[src/rtl/tx_pkg.sv]
// Shared state encoding and burst/counter sizing for the TX fire controller.
// Default sizing matches 16 channels, 8-bit delays, 2 periods of 4+4 clk.
package tx_pkg;

    localparam int NUM_CHANNELS_DEF = 16;
    localparam int DELAY_WIDTH_DEF  = 8;
    localparam int HALF_PERIOD_DEF  = 4;
    localparam int NUM_CYCLES_DEF   = 2;

    function automatic int burst_len(input int hp, input int nc);
        return 2 * hp * nc;
    endfunction

    function automatic int dmax_of(input int dw);
        return (1 << dw) - 1;
    endfunction

    // One spare bit over DMAX+BURST so the fire counter never wraps.
    function automatic int t_width(input int dw, input int hp, input int nc);
        return dw + $clog2(2 * hp * nc) + 1;
    endfunction

    localparam int BURST   = burst_len(HALF_PERIOD_DEF, NUM_CYCLES_DEF);
    localparam int DMAX    = dmax_of(DELAY_WIDTH_DEF);
    localparam int T_WIDTH = t_width(DELAY_WIDTH_DEF, HALF_PERIOD_DEF, NUM_CYCLES_DEF);

    typedef logic [2:0] state_t;

    localparam state_t S_IDLE  = 3'd0;
    localparam state_t S_REQ   = 3'd1;
    localparam state_t S_WAIT  = 3'd2;
    localparam state_t S_NEXT  = 3'd3;
    localparam state_t S_ARMED = 3'd4;
    localparam state_t S_FIRE  = 3'd5;
    localparam state_t S_FIN   = 3'd6;

endpackage

[src/rtl/tx_pulse_gen.sv]
// One channel's bipolar burst: window compare of t against this channel's delay.
// Registered outputs, one cycle after t; no backpressure.
module tx_pulse_gen
    import tx_pkg::*;
#(
    parameter int DELAY_WIDTH = DELAY_WIDTH_DEF,
    parameter int HALF_PERIOD = HALF_PERIOD_DEF,
    parameter int NUM_CYCLES  = NUM_CYCLES_DEF,
    parameter int T_W         = t_width(DELAY_WIDTH, HALF_PERIOD, NUM_CYCLES)
) (
    input  logic                   clk,
    input  logic                   reset,
    input  logic                   i_en,
    input  logic [T_W-1:0]         i_t,
    input  logic [DELAY_WIDTH-1:0] i_delay,
    output logic                   o_tx_p,
    output logic                   o_tx_n
);

    localparam int BURST_L = burst_len(HALF_PERIOD, NUM_CYCLES);
    localparam int PERIOD  = 2 * HALF_PERIOD;

    logic [T_W-1:0] w_delay_ext;
    logic [T_W-1:0] w_r;
    logic [T_W-1:0] w_phase;
    logic           w_started;
    logic           w_active;
    logic           w_p_phase;
    logic           r_tx_p;
    logic           r_tx_n;

    assign w_delay_ext = T_W'(i_delay);
    assign w_started   = (i_t >= w_delay_ext);
    // Subtract only once t has reached the delay, so r never wraps.
    assign w_r         = w_started ? (i_t - w_delay_ext) : '0;
    assign w_active    = i_en && w_started && (w_r < T_W'(BURST_L));
    assign w_phase     = w_r % T_W'(PERIOD);
    assign w_p_phase   = (w_phase < T_W'(HALF_PERIOD));

    always_ff @(posedge clk) begin
        if (reset) begin
            r_tx_p <= 1'b0;
            r_tx_n <= 1'b0;
        end else begin
            r_tx_p <= w_active && w_p_phase;
            r_tx_n <= w_active && !w_p_phase;
        end
    end

    assign o_tx_p = r_tx_p;
    assign o_tx_n = r_tx_n;

endmodule

[src/rtl/tx_fire_con.sv]
// TX fire controller: loads per-channel delays over calc_start/calc_done, then fires delayed bursts.
// Burst lasts DMAX+BURST clk regardless of delays; calc latency is unbounded (waits on calc_done).
module tx_fire_con
    import tx_pkg::*;
#(
    parameter int NUM_CHANNELS = NUM_CHANNELS_DEF,
    parameter int DELAY_WIDTH  = DELAY_WIDTH_DEF,
    parameter int HALF_PERIOD  = HALF_PERIOD_DEF,
    parameter int NUM_CYCLES   = NUM_CYCLES_DEF
) (
    input  logic                            clk,
    input  logic                            reset,
    input  logic                            start,
    input  logic                            fire,
    output logic                            calc_start,
    output logic [$clog2(NUM_CHANNELS)-1:0] calc_ch,
    input  logic                            calc_done,
    input  logic [DELAY_WIDTH-1:0]          calc_delay,
    output logic                            armed,
    output logic                            busy,
    output logic [NUM_CHANNELS-1:0]         tx_p,
    output logic [NUM_CHANNELS-1:0]         tx_n,
    output logic                            done
);

    localparam int CH_W    = $clog2(NUM_CHANNELS);
    localparam int BURST_L = burst_len(HALF_PERIOD, NUM_CYCLES);
    localparam int DMAX_L  = dmax_of(DELAY_WIDTH);
    localparam int T_W     = t_width(DELAY_WIDTH, HALF_PERIOD, NUM_CYCLES);

    localparam logic [T_W-1:0]  T_LAST  = T_W'(DMAX_L + BURST_L - 1);
    localparam logic [CH_W-1:0] CH_LAST = CH_W'(NUM_CHANNELS - 1);

    state_t                 r_state;
    logic [CH_W-1:0]        r_ch;
    logic [T_W-1:0]         r_t;
    logic [DELAY_WIDTH-1:0] r_delay [NUM_CHANNELS];

    logic                    w_fire_en;
    logic [NUM_CHANNELS-1:0] w_tx_p;
    logic [NUM_CHANNELS-1:0] w_tx_n;

    always_ff @(posedge clk) begin
        if (reset) begin
            r_state <= S_IDLE;
            r_ch    <= '0;
            r_t     <= '0;
        end else begin
            case (r_state)
                S_IDLE: begin
                    if (start) begin
                        r_state <= S_REQ;
                        r_ch    <= '0;
                    end
                end
                S_REQ: r_state <= S_WAIT;
                S_WAIT: begin
                    if (calc_done) begin
                        r_state <= S_NEXT;
                    end
                end
                S_NEXT: begin
                    if (r_ch == CH_LAST) begin
                        r_state <= S_ARMED;
                    end else begin
                        r_ch    <= r_ch + CH_W'(1);
                        r_state <= S_REQ;
                    end
                end
                S_ARMED: begin
                    // A reload request outranks a simultaneous fire.
                    if (start) begin
                        r_state <= S_REQ;
                        r_ch    <= '0;
                    end else if (fire) begin
                        r_state <= S_FIRE;
                        r_t     <= '0;
                    end
                end
                S_FIRE: begin
                    r_t <= r_t + T_W'(1);
                    if (r_t == T_LAST) begin
                        r_state <= S_FIN;
                    end
                end
                S_FIN:   r_state <= S_ARMED;
                default: r_state <= S_IDLE;
            endcase
        end
    end

    // Delays survive bursts so the same focus can be re-fired without reloading.
    always_ff @(posedge clk) begin
        if (reset) begin
            for (int i = 0; i < NUM_CHANNELS; i++) begin
                r_delay[i] <= '0;
            end
        end else if ((r_state == S_WAIT) && calc_done) begin
            r_delay[r_ch] <= calc_delay;
        end
    end

    assign w_fire_en = (r_state == S_FIRE);

    for (genvar g = 0; g < NUM_CHANNELS; g++) begin : g_ch
        tx_pulse_gen #(
            .DELAY_WIDTH (DELAY_WIDTH),
            .HALF_PERIOD (HALF_PERIOD),
            .NUM_CYCLES  (NUM_CYCLES),
            .T_W         (T_W)
        ) u_pulse_gen (
            .clk     (clk),
            .reset   (reset),
            .i_en    (w_fire_en),
            .i_t     (r_t),
            .i_delay (r_delay[g]),
            .o_tx_p  (w_tx_p[g]),
            .o_tx_n  (w_tx_n[g])
        );
    end

    assign calc_start = (r_state == S_REQ);
    assign calc_ch    = r_ch;
    assign armed      = (r_state == S_ARMED);
    assign busy       = (r_state == S_REQ)  || (r_state == S_WAIT) || (r_state == S_NEXT) ||
                        (r_state == S_FIRE) || (r_state == S_FIN);
    assign done       = (r_state == S_FIN);
    assign tx_p       = w_tx_p;
    assign tx_n       = w_tx_n;

endmodule

[config.mk]
export PLATFORM = ihp-sg13g2
export DESIGN_NAME = tx_fire_con
export DESIGN_NICKNAME = d
export VERILOG_FILES = /design/src/rtl/tx_pkg.sv /design/src/rtl/tx_pulse_gen.sv /design/src/rtl/tx_fire_con.sv
export SDC_FILE = /design/constraint.sdc
export NUM_CORES = 1
export LEC_CHECK = 0
export ABC_AREA = 1
export BUFFER_PORTS_ARGS = -buffer_cell sg13g2_buf_2
export CAP_MARGIN = 20
export CORE_MARGIN = 22
export CORE_UTILIZATION = 25
export DETAILED_ROUTE_END_ITERATION = 7
export HOLD_SLACK_MARGIN = 0.15
export PLACE_DENSITY = 0.45
export SETUP_SLACK_MARGIN = 0.02
export SYNTH_ARGS = -nofsm -noshare
export SYNTH_HDL_FRONTEND = slang
export SYNTH_SLANG_ARGS = --single-unit
[constraint.sdc]
create_clock -name clk -period 4.03 [get_ports clk]
set_clock_uncertainty 0.15 [all_clocks]
set_input_delay 0.403 -clock clk [delete_from_list [all_inputs] [get_ports clk]]
set_output_delay 0.403 -clock clk [all_outputs]
set_load 0.01 [all_outputs]
==> reports/metrics.yaml, run 1 <==
htreeDepth: 5
path_class: "reg2reg"
die_area_sq_mm: 0.106
placed_cells: 1720
synth_commonest_cells: "nand2_1 (380), o21ai_1 (194), dfrbpq_1 (180)"
grt_max_degree: 17
seq_power_share_pct: 48.4
finalCritPeriodShare_pct: 64.3
route.detailed.drc: 0
crit_fanout: 7
p_int_w: 0.00422
portBuffers: 52
grt_antenna_before_repair: 0
synth.distinct_cells: 30
cts_buffers: 49
place_congestion: 0.493
ys_ff_latch: 180
fmax_mhz: 386
preCtsSetupSlack_ns: 1.37
maxCapViolCount: 0
nFillCells: 5395
yosys.area.top_type: "dfrbpq_1"
drt_pass1_iterations: 4
synth_top_area_share_pct: 44.7
power.switching_w: 0.000803
hp-class: "reg2reg"
hold_viol: 0
num_tap_cells: 0
crit_path_end_kind: "flip-flop"
fin_nets: 1807
track_usage_pct: 6.02
clkPwrFrac_pct: 49.5
setup_viol: 0
violations: "max-fanout violations"
timing.final.ws_setup_ns: 1.44
maxSlewViolCount: 0
yosysSeqAreaShare_pct: 44.7
synthTopCellsByArea: "dfrbpq_1 (45%), nand2_1 (14%), o21ai_1 (8.9%), nor2_1 (5.3%), inv_1 (4.5%)"
num_vias: 10100
io-pin-count: 53
die_h_um: 325
cts_buffer_depth: 3
rsz0062_at_grt: "false"
slew_headroom_pct: 68.3
cts.clk_slew.worst_paths_ns: 0.02
coreArea_sq_mm: 0.0785
clock_sinks: 180
syn_area_sq_mm: 0.0197
ctsRootBufferMaster: "buf_16"
vdd_drop_max_v: 0.00409
drt_iter0_drc: 389
power_density_mw_per_mm2: 210
fin_util_pct: 30.4
drive_above_1_share_pct: 7.93
synth_warnings: 1
swShare_pct: 16.0
cp.required_ns: 4.05
worst_slew_pin_slew_ns: 0.794
ant_nets: 0
synth_ff_type: "dfrbpq_1"
drt_wl_total_mm: 48.2
grt_pass1_wl_mm: 72.0
p_leak_nw: 3500
die_w_um: 325
start_util_pct: 25.1
syn_area_per_cell_sq_um: 13.1
diodes: 0
drv_fanout: 1
setup_tns_ns: 0
worstPathArrival_ns: 2.61
post-cts-setup-buffers: 0
power.total_w: 0.00503
final_cells: 1804
vias_per_cell: 5.58
post-route-min-period_ns: 2.59
start_kind: "flip-flop"
row_count: 74
outcome: "finished with violations"
power_frac_comb_pct: 2.1
grt-ovfl-total: 0
grt_pass1_vias: 10100
wl_per_cell_um: 26.7
insertion_delay_ns: 0.30
hpwl_mm: 36.3
netlist_instances: 1511
syn_to_final_growth_pct: 21.0
cts_tree: "built"
yosysMostFrequentCell: "nand2_1"
## power groups by stage
stage / clock (W) / sequential [W] / combinational, W
finish: 0.00249 / 0.00243 / 0.000105
global route: 0.00261 / 0.00243 / 0.000122
CTS: 0.00253 / 0.00243 / 0.000106
detailed placement: 0 / 0.00245 / 0.000104
global placement: 0 / 0.00245 / 0.000105
floorplan: 0 / 0.00245 / 0.0000656
## flip-flops by register name, indices dropped and copies added, names as in the netlist
| register | count |
|---|---|
| g_ch.u_pulse_gen.o_tx_n | 16 |
| r_state | 3 |
| r_t | 13 |
| calc_ch | 4 |
| r_delay | 128 |
| g_ch.u_pulse_gen.o_tx_p | 16 |
## routing by layer
metal,GRT usage [%],wire [um]
Metal5,0,12
Metal4,0.0282,946
Metal3,10.4,22800
Metal2,14.0,24400
## worst max-delay path: stages, from the launching register on
cell      delay (ns)
dfrbpq_1        0.20
nor4_1          0.48
nand3_1         0.65
buf_1           0.33
a21oi_1         0.14
o21ai_1         0.07
nor2b_1         0.07
nand2_1         0.06
nor2_1          0.06
nand2_1         0.05
nor2_1          0.06
nand2_1         0.08
a21oi_1         0.07
## path summary, 6_finish.rpt
kind	slack (ns)	cells after the start	end	start
setup / recovery	1.44	12	g_ch[5].u_pulse_gen.o_tx_p	r_t[10]
hold / removal	0.14	2	r_delay[0][0]	r_delay[0][0]
hold reg to reg	0.14	2	r_delay[0][0]	r_delay[0][0]
setup reg to reg	1.44	12	g_ch[5].u_pulse_gen.o_tx_p	r_t[10]
## metrics by stage
stage | area [sq um] | hold WS (ns)
2_1_floorplan | 21000 | 0.118
3_3_place_gp | 21200 | 0.128
3_5_place_dp | 21200 | 0.131
4_1_cts | 23900 | 0.150
5_1_grt | 23900 | 0.162
6_report | 23900 | 0.145
## layout by cell type, fill, tap and decap left out, types with 4 or more instances in the layout
master,netlist,routed
nand2_1,380,380
o21ai_1,194,194
dfrbpq_1,180,180
tiehi,1,180
inv_1,165,177
nor2_1,144,144
a21oi_1,76,76
nand3_1,74,74
buf_1,66,69
buf_2,19,52
buf_16,1,49
a22oi_1,38,38
nor2b_1,31,31
xnor2_1,28,28
dlygate4sd3_1,0,23
nand2b_1,22,22
nand2_2,20,20
a21oi_2,15,15
nor3_1,13,13
xor2_1,9,9
a21o_1,6,6
nor2_2,5,5
nand4_1,5,5
and2_1,4,4
## cell type report
| class | count | area (sq um) | share of cell area (%) |
|---|---|---|---|
| Clock inverter | 12 | 65.3 | 0.273 |
| Tie cell | 180 | 1310 | 5.46 |
| Inverter | 167 | 913 | 3.82 |
| Clock buffer | 49 | 2220 | 9.30 |
| Multi-Input combinational cell | 1072 | 9230 | 38.6 |
| Sequential cell | 180 | 8820 | 36.9 |
| Timing Repair Buffer | 144 | 1350 | 5.64 |
## cells by family (layout without fill, tap and decap cells)
group / after synthesis / after routing / synth area share [%]
AO/OA/AOI/OAI: 332 / 332 / 16.2
XOR/XNOR: 37 / 37 / 2.72
buffers and inverters: 258 / 372 / 8.56
flip-flops: 180 / 180 / 44.7
other: 1 / 180 / 0.0368
AND/OR/NAND/NOR: 703 / 703 / 27.8
## repair_timing
item / CTS / global route
resized for setup: 0 / 0
endpoints found under the hold margin: 23 / 0
hold buffers: 23 / 0
Note: power is estimated with default switching activity, not from simulation.
==> inputs of run 2 (changes only) <==
Settings changed: ABC_AREA 1 to 0, PLACE_DENSITY 0.45 to 0.46.
Clock period 4.03 ns to 2.16 ns, I/O delays scaled along.
==> run 2 against run 1 <==
Compared with the run above:
- the run still ends with max-fanout violations unresolved
- sequential share of layout area fell by 2.0 points
- first-iteration DRC count rose by 6.4%
- via count fell by 1.5%
- critical path depth fell by 6
- largest power group unchanged
==> reports/metrics.yaml, run 2 <==
wl_per_cell_um: 29.4  # +10%
coreArea_sq_mm: 0.0837  # +6.6%
nFillCells: 5606  # +3.9%
ant_nets: 0  # unchanged
synth_ff_type: "dfrbpq_1"
synth_top_area_share_pct: 41.5  # -3.2 points
drt_iter0_drc: 414  # +6.4%
slew_headroom_pct: 81.4  # +13 points
crit_path_top_delay_cell: "nand2_1"
hold_path_depth: 2  # unchanged
yosys.area.top_type: "dfrbpq_1"
portBuffers: 52  # unchanged
crit_fanout: 8  # +1
grt_antenna_before_repair: 0  # unchanged
insertion_delay_ns: 0.30  # about the same
ys_ff_latch: 180  # unchanged
synth.distinct_cells: 35  # +17%
netlist_instances: 1399  # -7.4%
fmax_mhz: 515  # +34%
grt_pass1_wl_mm: 75.1  # +4.3%
finalCritPeriodShare_pct: 89.8  # +25 points
critPathLaunch: "r_state[1]"
clock_sinks: 180  # unchanged
post-route-min-period_ns: 1.94  # -0.652 ns
hp-class: "reg2reg"
synth_commonest_cells: "dfrbpq_1 (180), nor2b_1 (175), mux2_1 (124)"
fin_nets: 1700  # -5.9%
track_usage_pct: 5.91  # -0.11 points
row_count: 76  # +2.7%
path_cells: "nor2b_2, nor2b_1, nand3_1, nor2_1, nand2_1, mux2_1"
vias_per_cell: 5.84  # +4.7%
grt_pass1_vias: 10400  # +2.8%
yosysMostFrequentCell: "dfrbpq_1"
outcome: "finished with violations"
hold_end: "r_delay[6][3]"
num_vias: 9913  # -1.5%
path_class: "reg2reg"
cp.required_ns: 2.19  # -1.86 ns
cts_buffers: 49  # unchanged
syn_to_final_growth_pct: 19.0
syn_area_per_cell_sq_um: 15.2  # +16%
diodes: 0  # unchanged
route.detailed.drc: 0  # unchanged
place_congestion: 0.474  # -3.8%
start_kind: "flip-flop"
min_from: "r_delay[6][3]"
largest_reg_flops: 128  # unchanged
worstPathArrival_ns: 1.97  # -0.64 ns
cts_buffer_depth: 3  # unchanged
grt-ovfl-total: 0  # unchanged
seq_area_sq_mm: 0.00882  # unchanged
layout_common_cells: "dfrbpq_1 (180), tiehi (180), nor2b_1 (175)"
worst_slew_pin_slew_ns: 0.467  # -0.326 ns
violations: "max-fanout violations"
syn_area_sq_mm: 0.0213  # +7.6%
rr_endpoint: "r_delay[3][7]"
reg2reg_slack_ns: 0.22  # -1.22 ns
start_util_pct: 25.4  # +0.25 points
multi_input_area_sq_mm: 0.0109  # +18%
rr_worst_depth: 6  # -6
synthTopCellsByArea: "dfrbpq_1 (41%), mux2_1 (11%), nor2b_1 (7.5%), o21ai_1 (4.1%), nand2_1 (3.7%)"
drive_above_1_share_pct: 7.78  # -0.15 points
synth_warnings: 1  # unchanged
p_leak_nw: 3770  # +7.7%
drt_pass1_iterations: 4  # unchanged
htreeDepth: 5  # unchanged
ctsRootBufferMaster: "buf_16"
maxSlewViolCount: 0  # unchanged
setup_viol: 0  # unchanged
setup_tns_ns: 0  # unchanged
drv_fanout: 1  # unchanged
hpwl_mm: 38.9  # +7.1%
drt_wl_total_mm: 49.9  # +3.6%
power_density_mw_per_mm2: 370  # +76%
crit_path_end_kind: "flip-flop"
regMostFlops: "r_delay"
num_tap_cells: 0  # unchanged
die_h_um: 336  # +3.2%
final_cell_area_sq_mm: 0.0253  # +5.8%
yosysSeqAreaShare_pct: 41.5  # -3.2 points
vdd_drop_max_v: 0.00567  # +39%
cts.clk_slew.worst_paths_ns: 0.02  # about the same
maxCapViolCount: 0  # unchanged
grt_max_degree: 17  # unchanged
path_delay_family: "simple AND/OR/NAND/NOR gates"
hold_viol: 0  # unchanged
placed_cell_area_sq_mm: 0.0228  # +7.3%
critPathMaxStageDelay_ns: 0.42  # -0.23 ns
die_w_um: 336  # +3.2%
cts_tree: "built"
io-pin-count: 53  # unchanged
die_area_sq_mm: 0.113  # +6.6%
path_buf_inv: 0  # -1
rsz0062_at_grt: "true"
r2r_start: "r_state[1]"
==> run 2: cell types whose count changed after synthesis, moves of 15 or more <==
cell,change
nor2_1,-46
nor2b_1,+144
a21oi_2,-15
nand2_1,-271
nand3_1,-43
o21ai_1,-98
nand2_2,-20
and2_1,+19
mux2_1,+124
nand2b_1,+46
inv_1,-128
buf_1,+38
xnor2_1,+25
==> run 2: final cells by class <==
cell class,count,area share [%]
clock inverters,12,0.258
clock buffers,49,8.79
flip-flops and latches,180,34.9
repair buffers,207,7.03
multi-input cells,1031,43.1
inverters,38,0.825
tie cells,180,5.17
==> run 2: timing repair <==
action | 4_1_cts | 5_1_grt
setup endpoints to repair | 0 | 9
hold endpoints to repair | 29 | 0
gates resized for setup | 0 | 2
hold buffers | 11 | 0
setup buffers | 0 | 1
==> run 2: tightest hold or removal path, stage by stage, from the launching register on <==
cell and delay, ns:
dfrbpq_1 0.18, nand3_1 0.05, o21ai_1 0.04
==> run 2: cell families after synthesis <==
kind of cell,share of synthesized area (%)
AO/OA/AOI/OAI,11.3
XOR/XNOR,4.44
buffers and inverters,7.29
flip-flops,41.5
multiplexers,10.6
other,0.0341
AND/OR/NAND/NOR,24.8
==> run 2: how the worst max path moves through the flow <==
| stage | end | cells after the start |
|---|---|---|
| after CTS | g_ch[11].u_pulse_gen.o_tx_p | 10 |
| final | r_delay[3][7] | 6 |
| after detailed placement | g_ch[11].u_pulse_gen.o_tx_p | 10 |
| after global placement | g_ch[11].u_pulse_gen.o_tx_n | 10 |
| after floorplan | g_ch[13].u_pulse_gen.o_tx_n | 10 |
| after global routing | g_ch[11].u_pulse_gen.o_tx_p | 10 |
==> run 2: where the power goes <==
part | switching (W) | internal [W]
Clock | 0.00133 | 0.00330
Sequential | 0.00000527 | 0.00453
Combinational | 0.000134 | 0.0000552
Total | 0.00147 | 0.00789
==> run 2: per-stage QoR <==
stage	hold WS (ns)	setup slack (ns)	utilization [%]	total power [W]	cells
2_1_floorplan	0.128	0.595	-	0.00468	1578
3_3_place_gp	0.144	0.155	27.2	0.00475	1624
3_5_place_dp	0.149	0.113	27.2	0.00475	1624
4_1_cts	0.156	0.107	30.2	0.00942	1696
5_1_grt	0.172	0.00555	30.2	0.00960	1697
6_report	0.157	0.220	30.2	0.00936	1697
==> run 2: metal layers <==
metal | wire length (um) | global-route usage [%] | vias up | share of wire, %
Metal1 | - | - | 5233 | -
Metal2 | 25600 | 13.7 | 4563 | 51
Metal3 | 23600 | 10.2 | 115 | 47
Metal4 | 768 | 0.0265 | 2 | 1.5
Metal5 | 4 | 0 | - | 0.0080
